==> config.mk <==
export PLATFORM = ihp-sg13g2
export DESIGN_NAME = sdram_port_arbiter
export DESIGN_NICKNAME = d
export VERILOG_FILES = /design/src/rtl/sdram_arb_pkg.sv /design/src/rtl/sdram_arb_select.sv /design/src/rtl/sdram_port_arbiter.sv
export SDC_FILE = /design/constraint.sdc
export NUM_CORES = 1
export LEC_CHECK = 0
export BUFFER_PORTS_ARGS = -buffer_cell sg13g2_buf_2
export CORE_ASPECT_RATIO = 1.25
export CORE_MARGIN = 20
export CORE_UTILIZATION = 35
export CTS_CLUSTER_SIZE = 4
export DETAILED_ROUTE_END_ITERATION = 16
export MAX_ROUTING_LAYER = Metal4
export PLACE_DENSITY = 0.61
export SETUP_SLACK_MARGIN = 0.3
export SYNTH_ARGS = -nofsm -noshare
export SYNTH_HDL_FRONTEND = slang
export SYNTH_SLANG_ARGS = --single-unit
==> constraint.sdc <==
create_clock -name clk -period 2.2 [get_ports clk]
set_input_delay 0.44 -clock clk [delete_from_list [all_inputs] [get_ports clk]]
set_output_delay 0.44 -clock clk [all_outputs]
set_load 0.1 [all_outputs]
==> src/rtl/sdram_arb_pkg.sv <==
// sdram_arb_pkg: shared state encoding, port indices and default widths
// for the three-port SDRAM arbiter.
package sdram_arb_pkg;

    localparam int ADDR_W_DEF  = 24;
    localparam int DATA_W_DEF  = 16;
    localparam int VID_MAX_DEF = 8;

    typedef logic [1:0] port_t;

    localparam port_t PORT_VID = 2'd0;
    localparam port_t PORT_CPU = 2'd1;
    localparam port_t PORT_AUX = 2'd2;

    typedef enum logic [1:0] {
        ST_IDLE,
        ST_ISSUE,
        ST_DONE
    } arb_state_t;

endpackage

==> src/rtl/sdram_arb_select.sv <==
// sdram_arb_select: picks the next port -- video first, CPU/AUX round-robin,
// with video preempted once it has won VID_MAX times while others waited.
module sdram_arb_select
    import sdram_arb_pkg::*;
#(
    parameter int VID_MAX = VID_MAX_DEF
) (
    input  logic [2:0] req,
    input  logic       rr_aux,
    input  logic [3:0] vid_run,
    output logic       gnt_valid,
    output port_t      gnt
);

    logic  other;
    logic  starve;
    port_t rr_pick;

    always_comb begin
        other     = req[PORT_CPU] | req[PORT_AUX];
        starve    = other && (vid_run == 4'(VID_MAX));
        rr_pick   = (req[PORT_CPU] && req[PORT_AUX]) ? (rr_aux ? PORT_AUX : PORT_CPU)
                  : (req[PORT_CPU] ? PORT_CPU : PORT_AUX);
        gnt_valid = |req;
        gnt       = (req[PORT_VID] && !starve) ? PORT_VID : rr_pick;
    end

endmodule

==> src/rtl/sdram_port_arbiter.sv <==
// sdram_port_arbiter: serialises video, CPU and DMA requests onto one
// SDRAM controller command port, one transaction at a time.
module sdram_port_arbiter
    import sdram_arb_pkg::*;
#(
    parameter int ADDR_W  = ADDR_W_DEF,
    parameter int DATA_W  = DATA_W_DEF,
    parameter int VID_MAX = VID_MAX_DEF
) (
    input  logic              clk,
    input  logic              reset_n,
    input  logic              p0_req,
    input  logic              p0_we,
    input  logic [ADDR_W-1:0] p0_addr,
    input  logic [DATA_W-1:0] p0_wdata,
    input  logic [1:0]        p0_bytesel,
    output logic              p0_ack,
    input  logic              p1_req,
    input  logic              p1_we,
    input  logic [ADDR_W-1:0] p1_addr,
    input  logic [DATA_W-1:0] p1_wdata,
    input  logic [1:0]        p1_bytesel,
    output logic              p1_ack,
    input  logic              p2_req,
    input  logic              p2_we,
    input  logic [ADDR_W-1:0] p2_addr,
    input  logic [DATA_W-1:0] p2_wdata,
    input  logic [1:0]        p2_bytesel,
    output logic              p2_ack,
    output logic [DATA_W-1:0] rdata,
    output logic              ctrl_req,
    output logic              ctrl_we,
    output logic [ADDR_W-1:0] ctrl_addr,
    output logic [DATA_W-1:0] ctrl_wdata,
    output logic [1:0]        ctrl_dqm,
    input  logic              ctrl_ack,
    input  logic [DATA_W-1:0] ctrl_rdata
);

    arb_state_t        state, state_nx;
    port_t             owner, gnt;
    logic              gnt_valid, rr_aux, other;
    logic [2:0]        req;
    logic [3:0]        vid_run, vid_run_nx;
    logic              sel_we;
    logic [ADDR_W-1:0] sel_addr;
    logic [DATA_W-1:0] sel_wdata;
    logic [1:0]        sel_bytesel;

    assign req   = {p2_req, p1_req, p0_req};
    assign other = p1_req | p2_req;

    sdram_arb_select #(
        .VID_MAX (VID_MAX)
    ) u_select (
        .req       (req),
        .rr_aux    (rr_aux),
        .vid_run   (vid_run),
        .gnt_valid (gnt_valid),
        .gnt       (gnt)
    );

    always_comb begin
        sel_we      = (gnt == PORT_VID) ? p0_we      : (gnt == PORT_CPU) ? p1_we      : p2_we;
        sel_addr    = (gnt == PORT_VID) ? p0_addr    : (gnt == PORT_CPU) ? p1_addr    : p2_addr;
        sel_wdata   = (gnt == PORT_VID) ? p0_wdata   : (gnt == PORT_CPU) ? p1_wdata   : p2_wdata;
        sel_bytesel = (gnt == PORT_VID) ? p0_bytesel : (gnt == PORT_CPU) ? p1_bytesel : p2_bytesel;
        // video streak only grows while someone else is actually waiting
        vid_run_nx  = (!other || gnt != PORT_VID) ? 4'd0
                    : (vid_run == 4'hF) ? vid_run : vid_run + 4'd1;
        state_nx    = (state == ST_IDLE && gnt_valid) ? ST_ISSUE
                    : (state == ST_ISSUE && ctrl_ack) ? ST_DONE
                    : (state == ST_DONE) ? ST_IDLE : state;
    end

    assign ctrl_req = (state == ST_ISSUE);
    assign p0_ack   = (state == ST_DONE) && (owner == PORT_VID);
    assign p1_ack   = (state == ST_DONE) && (owner == PORT_CPU);
    assign p2_ack   = (state == ST_DONE) && (owner == PORT_AUX);

    always_ff @(posedge clk or negedge reset_n) begin
        if (!reset_n) begin
            state      <= ST_IDLE;
            owner      <= PORT_VID;
            rr_aux     <= 1'b0;
            vid_run    <= '0;
            ctrl_we    <= 1'b0;
            ctrl_addr  <= '0;
            ctrl_wdata <= '0;
            ctrl_dqm   <= 2'b11;
            rdata      <= '0;
        end else begin
            state <= state_nx;
            if (state == ST_IDLE)
                vid_run <= vid_run_nx;
            if (state == ST_IDLE && gnt_valid) begin
                owner      <= gnt;
                ctrl_we    <= sel_we;
                ctrl_addr  <= sel_addr;
                ctrl_wdata <= sel_wdata;
                ctrl_dqm   <= ~sel_bytesel;
                if (gnt != PORT_VID)
                    rr_aux <= (gnt == PORT_CPU);
            end
            if (state == ST_ISSUE && ctrl_ack)
                rdata <= ctrl_rdata;
        end
    end

endmodule

Yosys cells after proc, flatten, opt, wreduce, memory -nomap -nowiden
Index checks and enable logic that the tools add are counted.
{"block": "word_totals", "register_bits": 68, "input_bits": 151, "out_inout_bits": 63, "wordCells": 56}
{"block": "op_classes", "eq_ne": 8, "n_addsub": 1, "mux": 17, "reduce_logical": 19, "bitwise": 2}
{"operator": "$mux 24", "count": 2}
{"operator": "$mux 16", "count": 2}
{"operator": "$mux 2", "count": 9}
{"operator": "$eq 4x4->1 const B", "count": 2}
{"operator": "$logic_and 1x1->1", "count": 8}
{"operator": "$mux 4", "count": 2}
{"operator": "$eq 2x1->1 const B", "count": 3}
{"operator": "$logic_not 2->1", "count": 3}
{"operator": "$add 4x1->4 const B", "count": 1}
{"operator": "$eq 2x2->1 const B", "count": 2}
{"operator": "$reduce_and 2->1", "count": 2}
{"operator": "$reduce_bool 3->1", "count": 1}
{"operator": "$reduce_or 3->1", "count": 1}
{"operator": "$logic_not 1->1", "count": 2}
{"operator": "$mux 1", "count": 2}
{"operator": "$ne 2x2->1 const B", "count": 1}
{"operator": "$not 2->2", "count": 1}
{"operator": "$reduce_bool 2->1", "count": 1}
{"operator": "$logic_or 1x1->1", "count": 1}
{"operator": "$or 1x1->1", "count": 1}

Depth between registers and ports, before layout
Gate-level depths: netlist of run 1.
{"block": "depth", "word_depth": 9, "depth_mapped": 7, "mapped_depth_nobuf": 5}

Hierarchy
From an unflattened synthesis of run 1, not the netlist that was laid out.
{"block": "hier_totals", "hier_cells": 375, "hier_area_um2": 6698.7}
{"module": "sdram_port_arbiter", "seq_area_each_um2": 3331.2, "instances": 1, "area_per_inst_um2": 6611.6, "cells_each": 366}
{"module": "sdram_arb_select", "seq_area_each_um2": 0.0, "instances": 1, "area_per_inst_um2": 87.1, "cells_each": 9}

Least setup slack after synthesis of run 1
OpenSTA, ideal clock, no wires.
{"block": "synth_timing", "path_type": "reg-to-output", "startpoint": "register state[0]", "endpoint": "output port p0_ack", "path_slack_ns": 0.508, "stages_incl_launch_ff": 3, "path_buffers": 0, "arrival_ns": 1.252, "required_ns": 1.760, "path_cell_list": "dfrbpq_1 -> nand2b_1 -> nor3_1"}
{"block": "synth_between", "elab_chain_cells": 2}
{"item": "from (decl)", "line_no": "sdram_port_arbiter.sv:40", "source": "arb_state_t state, state_nx;"}
{"item": "from (signal assigned)", "line_no": "sdram_port_arbiter.sv:93", "source": "state <= state_nx;"}
{"item": "$eq 2x2->1", "line_no": "sdram_port_arbiter.sv:77", "source": "assign p0_ack = (state == ST_DONE) && (owner == PORT_VID);"}
{"item": "$logic_and 1x1->1", "line_no": "sdram_port_arbiter.sv:77"}
{"item": "to (decl)", "line_no": "sdram_port_arbiter.sv:17", "source": "output logic p0_ack,"}
No other way between the ends.

Worst setup path in the final report of run 1
{"block": "layout_timing", "startpoint": "input port p1_req", "endpoint": "register ctrl_wdata[2]"}
{"block": "layout_between", "elab_chain_cells": 8, "word_cells_on_any_way": 14, "classes_between": "eq/ne (1); mux (5); bitwise (1); reduce/logical (7)"}
{"item": "from (decl)", "line_no": "sdram_port_arbiter.sv:18", "source": "input logic p1_req,"}
{"item": "$or 1x1->1", "line_no": "sdram_arb_select.sv:20", "source": "other = req[PORT_CPU] | req[PORT_AUX];"}
{"item": "$logic_and 1x1->1", "line_no": "sdram_arb_select.sv:21", "source": "starve = other && (vid_run == 4'(VID_MAX));"}
{"item": "$logic_not 1->1", "line_no": "sdram_arb_select.sv:25", "source": "gnt = (req[PORT_VID] && !starve) ? PORT_VID : rr_pick;"}
{"item": "$logic_and 1x1->1", "line_no": "sdram_arb_select.sv:25"}
{"item": "$mux 2", "line_no": "sdram_arb_select.sv:25"}
{"item": "$eq 2x1->1", "line_no": "sdram_port_arbiter.sv:66", "source": "sel_wdata = (gnt == PORT_VID) ? p0_wdata : (gnt == PORT_CPU) ? p1_wdata : p2_wdata;"}
{"item": "$mux 16 (2 in series)", "line_no": "sdram_port_arbiter.sv:66"}
{"item": "to (signal assigned)", "line_no": "sdram_port_arbiter.sv:100", "source": "ctrl_wdata <= sel_wdata;"}
{"item": "to (decl)", "line_no": "sdram_port_arbiter.sv:34", "source": "output logic [DATA_W-1:0] ctrl_wdata,"}
Several ways; a longest one is shown, not always the timed one.
A chain may end at the register's enable or synchronous reset.

==> results of run 1 <==
==> cell families (layout without fill, tap and decap cells) <==
| kind of cell | count (synthesis) | after routing | synth area share [%] |
|---|---|---|---|
| multiplexers | 103 | 103 | 27.5 |
| buffers and inverters | 74 | 335 | 8.91 |
| flip-flops | 68 | 68 | 49.0 |
| AO/OA/AOI/OAI | 55 | 55 | 8.23 |
| AND/OR/NAND/NOR | 53 | 53 | 6.38 |
==> power breakdown <==
group | internal (W) | switching (W)
clock | 0.00110 | 0.000442
sequential | 0.00249 | 0.000204
combinational | 0.000919 | 0.00254
==> layout by cell type, fill, tap and decap left out, types with 2 or more instances in the layout <==
cell type	count
a21o_1	5
a21oi_1	21
a22oi_1	21
buf_1	35
buf_16	16
buf_2	217
buf_8	2
dfrbpq_1	68
inv_1	64
mux2_1	103
nand2_1	25
nand2b_1	2
nand3_1	4
nand4_1	2
nor2_1	8
nor3_1	5
o21ai_1	7
==> final timing paths <==
kind,from,to,slack (ps)
min in group asynchronous,reset_n,ctrl_addr[23],370
worst max-delay path,p1_req,ctrl_wdata[2],690
worst min register to register,ctrl_wdata[15],ctrl_wdata[15],280
worst min-delay path,ctrl_wdata[15],ctrl_wdata[15],280
worst max register to register,vid_run[1],ctrl_wdata[2],720
max in group asynchronous,reset_n,rdata[11],1270
==> tightest hold or removal path, delay by kind of cell (launching register included) <==
| family | cells | cell delay [ps] |
|---|---|---|
| flops | 1 | 180 |
| compound gates | 1 | 40 |
| simple gates | 1 | 40 |
==> layer usage <==
metal | track usage, % | vias up | share of wire [%]
Metal5 | - | - | 0
Metal1 | - | 1774 | -
Metal3 | 11.1 | 30 | 41
Metal4 | 0 | 0 | 0.54
Metal2 | 20.1 | 1488 | 59
==> state kept, by name, indices dropped and copies added, names as in the netlist <==
name and cells:
ctrl_dqm 2, ctrl_wdata 16, ctrl_we 1, rdata 16, ctrl_addr 24, rr_aux 1
vid_run 4, owner 2, state 2
==> metrics by stage <==
step | cells | hold WS (ps) | util, %
after CTS | 614 | 286 | 50.8
after global placement | 585 | 272 | 46.5
after detailed placement | 585 | 284 | 46.5
after global routing | 614 | 303 | 50.8
after floorplan | 353 | 273 | -
final | 614 | 281 | 50.8
==> final cells by class <==
type                            instances  area, um^2
Clock inverter                         12        65.3
Clock buffer                           17         749
Fill cell                            1096        9240
Sequential cell                        68        3330
Inverter                               52         283
Multi-Input combinational cell        211        2860
Timing Repair Buffer                  254        2260
==> flow_summary.yaml, run 1 <==
clock_tree:
  clkTransAtPathRegs_ps: 30
  clk_latency_ps: 290
  post_cts_resized: 0
  cts_max_path_buffers: 2
  tritoncts: "done"
  cts_root_buffer: "buf_8"
  post_cts.repair.setup_buffers: 0
  cts-hold-fix-buffers: 0
  ctsHtreeMaxLevel: 4
  cts_inserted_buffers: 17
  cts_sinks: 68
layout:
  insertedDiodeCount: 0
  area_delta_synth_final_pct: 40.5
  post-route-cell-area_mm2: 0.00955
  final_nets: 755
  final_layout_size_suffix_gt1_share_pct: 38.9
die:
  die_width_um: 165
  fp.dieArea_mm2: 0.0323
  die_h_um: 196
  nWellTaps: 0
  io_pins: 214
  rows: 40
  core_area_mm2: 0.0188
  initial_core_util_pct: 36.2
timing:
  setup_violations: 0
  tightestPinTransition_ps: 318
  unrepaired_setup_endpoints_after_global_routing: "false"
  worst_slew_margin_rel_pct: 87.3
  drv_fanout: 1
  setup-tns-final_ps: 0
  period_minus_slack_ps: 1510
  slew_violations: 0
  timing.final.hold_violations: 0
  final.setup.worst_slack_ps: 694
  fmax_mhz: 664
  clock_skew_ps: 3.69
  final.period_utilization_pct: 68.5
synth:
  synthesis.nets: 504
  synth.top_cells.by_area: "dfrbpq_1 (49%), mux2_1 (27%), inv_1 (4.2%), a22oi_1 (3.4%), a21oi_1 (2.8%)"
  synth_most_common_cell: "mux2_1"
  yosys_warnings: 1
  yosysTopAreaCell: "dfrbpq_1"
  synth_cell_area_mm2: 0.00680
  synth_common_cells: "mux2_1 (103), dfrbpq_1 (68), inv_1 (52)"
  netlist.area_leader.share_pct: 49.0
  synth_flop_cell: "dfrbpq_1"
  synth.lib_cells_used.distinct: 25
  synthesis.instances: 353
  syn_area_per_cell_um2: 19.3
  ys_seq_elements: 68
  synth_seq_area_share_pct: 49.0
critical_path:
  crit_type: "primary input to flop"
  number_of_buffer_and_inverter_instances_along_the_worst_setup_path: 3
  worst_path_largest_cell_delay_ps: 290
  critPathArrivalTime_ps: 1670
  path_delay_family: "simple AND/OR/NAND/NOR gates"
  critical_path_depth: 8
  critical_path.cell_chain: "buf_2 -> or2_2 -> nand4_1 -> nand2_2 -> buf_8 -> buf_2 -> mux2_1 -> a22oi_1"
  crit_path_max_fanout: 8
  critical_path.most_common_cell: "buf_2"
  critical_path.slowest_cell: "nand4_1"
  timing.critical_path.required_ps: 2360
  cp-end-kind: "flop"
  category_of_the_worst_setup_path_launch_point: "primary input"
  worst-r2r-cell-count: 7
detailed_routing:
  wire_length_per_cell_after_detailed_routing_um: 29.2
  drt-pass1-iter-count: 4
  wirelength_um: 17900
  dr_wl_metal3_um: 7300
  number_of_design_rule_violations_left_after_detail_routing: 0
  post_route_ant_nets: 0
  dr_wl_metal4_um: 97
  drt_first_iter_violations: 142
  routed_via_density: 5.36
  drt-metal2-wl_um: 10500
  dr_total_vias: 3292
power_and_ir_drop:
  total_power_w: 0.00771
  ir_worst_vdd_v: 0.0137
  power_density_mw_per_mm2: 807
  power.leakage_nw: 648
grt:
  first_global_vias: 3686
  global_route.overflow_total: 0
  grt.total_usage_pct: 10.4
  largest_net_degree_at_the_start_of_global_routing: 17
  grt_antenna_before_repair: 0
  grt_first_pass_wirelength_um: 26800
placement:
  placed_area_mm2: 0.00874
  place_ws_ps: 396
  globalplace.congestion: 0.722
  portBuffers: 213
  dp_hpwl_um: 15000
outcome:
  violations: "fanout limit"
  outcome: "complete, but fails checks"
hold_path:
  whs_path_depth: 2
  hold_path.class: "flop to flop"
run:
  maxCapViolCount: 0
No activity file was read; power rests on OpenSTA's default activity.
==> run 2, diff against run 1 <==
--- a/config.mk
+++ b/config.mk
@@ -12,7 +12,7 @@
 export CTS_CLUSTER_SIZE = 4
 export DETAILED_ROUTE_END_ITERATION = 16
 export MAX_ROUTING_LAYER = Metal4
-export PLACE_DENSITY = 0.61
+export PLACE_DENSITY = 0.64
 export SETUP_SLACK_MARGIN = 0.3
 export SYNTH_ARGS = -nofsm -noshare
 export SYNTH_HDL_FRONTEND = slang
==> constraint.sdc (replaced) <==
create_clock -name clk -period 1.25 [get_ports clk]
set_input_delay 0.25 -clock clk [delete_from_list [all_inputs] [get_ports clk]]
set_output_delay 0.25 -clock clk [all_outputs]
set_load 0.1 [all_outputs]
==> run 2 against run 1 <==
Compared with the run above:
- the flow still finishes with violations (fanout limit)
- design area grew 17%
- critical endpoint is now p0_ack
- worst setup slack worse by 580 ps
- via count up 9.1%
- non-clock buffer count grew 49
- combinational power up 110%
- die area unchanged
- flip-flop and latch count unchanged
- critical path depth down 5
- routed wire length increased by 7.4%
- critical path type is now flop to primary output
==> flow_summary.yaml, run 2 (synthesis gave the netlist of run 1 again) <==
power_and_ir_drop:
  power.leakage_nw: 592
  power_density_mw_per_mm2: 1340
  ir_worst_vdd_v: 0.0194
die:
  nWellTaps: 0
  io_pins: 214
  die_h_um: 196
  die_width_um: 165
  core_area_mm2: 0.0188
  initial_core_util_pct: 36.2
  rows: 40
  fp.dieArea_mm2: 0.0323
run:
  maxCapViolCount: 0
critical_path:
  crit_type: "flop to primary output"
  timing.critical_path.required_ps: 1000
  critical_path.cell_chain: "nand2b_2 -> nor3_2 -> buf_8"
  worst_r2r_src: "vid_run[2]"
  cp-end-kind: "primary output"
  category_of_the_worst_setup_path_launch_point: "flop"
  worst_path_largest_cell_delay_ps: 180
  critical_path.slowest_cell: "dfrbpq_2"
  rrSetupSlack_ps: 150
  worst-r2r-cell-count: 7
  r2r-end: "ctrl_addr[4]"
  crit_path_max_fanout: 3
  critPathArrivalTime_ps: 890
detailed_routing:
  number_of_design_rule_violations_left_after_detail_routing: 0
  post_route_ant_nets: 0
  dr_total_vias: 3591
  routed_via_density: 5.42
  drt_first_iter_violations: 214
  drt-pass1-iter-count: 4
  wirelength_um: 19200
  wire_length_per_cell_after_detailed_routing_um: 29.0
grt:
  largest_net_degree_at_the_start_of_global_routing: 17
  grt_first_pass_wirelength_um: 27900
  grt.total_usage_pct: 10.9
  grt_antenna_before_repair: 0
  first_global_vias: 3773
  global_route.overflow_total: 0
layout:
  utilization_pct: 59.2
  final_nets: 804
  area_delta_synth_final_pct: 63.7
  mostFrequentLayoutCell: "buf_2"
  regMostFlops: "ctrl_addr"
  area.sequential_mm2: 0.00334
  final_layout_size_suffix_gt1_share_pct: 47.5
  reg.largest.list: "ctrl_addr (24), ctrl_wdata (16), rdata (16)"
  insertedDiodeCount: 0
  largest_register_ff_count: 24
  n_fill_cell: 967
  most-common-layout-cells: "buf_2 (167), mux2_1 (103), inv_1 (62), dfrbpq_1 (62), buf_4 (55)"
  multi_input_area_mm2: 0.00300
timing:
  unrepaired_setup_endpoints_after_global_routing: "true"
  slew_violations: 0
  clock_skew_ps: 3.17
  worst_slew_margin_rel_pct: 90.7
  period_minus_slack_ps: 1140
  fmax_mhz: 881
  setup-tns-final_ps: 0
  timing.final.hold_violations: 0
  setup_violations: 0
  drv_fanout: 1
  final.period_utilization_pct: 90.9
  tightestPinTransition_ps: 233
  final.setup.worst_slack_ps: 114
  holdWs_ps: 151
clock_tree:
  cts-hold-fix-buffers: 0
  clkTransAtPathRegs_ps: 30
  cts_inserted_buffers: 17
  ctsHtreeMaxLevel: 4
  cts_root_buffer: "buf_8"
  tritoncts: "done"
  cts_sinks: 68
  cts_max_path_buffers: 2
  clk_latency_ps: 290
hold_path:
  min_from: "p1_addr[0]"
  hold_path_end: "ctrl_addr[0]"
  hold_path.class: "primary input to flop"
  whs_path_depth: 3
placement:
  place_ws_ps: -38.0
  dp_hpwl_um: 15600
  globalplace.congestion: 0.734
  portBuffers: 213
outcome:
  outcome: "complete, but fails checks"
  violations: "fanout limit"
## run 2: how the worst max path moves through the flow
stage | from | endpoint | slack [ps] | depth (start not counted)
3_3_place_gp | p2_req | ctrl_addr[11] | -10 | 9
2_1_floorplan | p2_req | ctrl_addr[12] | 60 | 7
3_5_place_dp | p2_req | ctrl_addr[21] | -40 | 7
6_report | state[0] | p0_ack | 110 | 3
5_1_grt | state[0] | p0_ack | 70 | 3
4_1_cts | state[0] | p1_ack | 80 | 3
## run 2: metrics by stage
stage | total power, W | instances | cell area (um^2)
6_report | 0.0149 | 663 | 11100
4_1_cts | 0.0147 | 653 | 10800
3_5_place_dp | 0.0112 | 608 | 9200
3_3_place_gp | 0.0111 | 608 | 9200
2_1_floorplan | 0.00961 | 353 | 6850
5_1_grt | 0.0155 | 663 | 11100
## run 2: worst max-delay path: cells and delay by family (launching register included)
| kind | cells | cell delay (ps) |
|---|---|---|
| simple gates | 2 | 260 |
| flops | 1 | 180 |
| buf+inv | 1 | 140 |
## run 2: layer usage
metal | vias to the layer above | global-route usage [%] | wire length, um
Metal5 | - | - | 0
Metal4 | 0 | 0 | 566
Metal3 | 83 | 10.6 | 7150
Metal2 | 1642 | 22.3 | 11500
Metal1 | 1866 | - | -
## run 2: layout make-up
| class | count | area share [%] |
|---|---|---|
| inverters | 52 | 2.57 |
| clock buffers | 17 | 6.73 |
| flip-flops and latches | 68 | 30.0 |
| clock inverters | 12 | 0.587 |
| repair buffers | 303 | 33.1 |
| multi-input cells | 211 | 27.0 |
## run 2: what timing repair did
action / CTS / global route
pin swaps: 20 / 27
setup endpoints to repair: 112 / 81
setup buffers: 16 / 10
resized for setup: 100 / 39
## run 2: power breakdown
part	total (W)	internal [W]	switching, W
Sequential	0.00482	0.00441	0.000409
Clock	0.00274	0.00194	0.000799
Combinational	0.00738	0.00270	0.00468
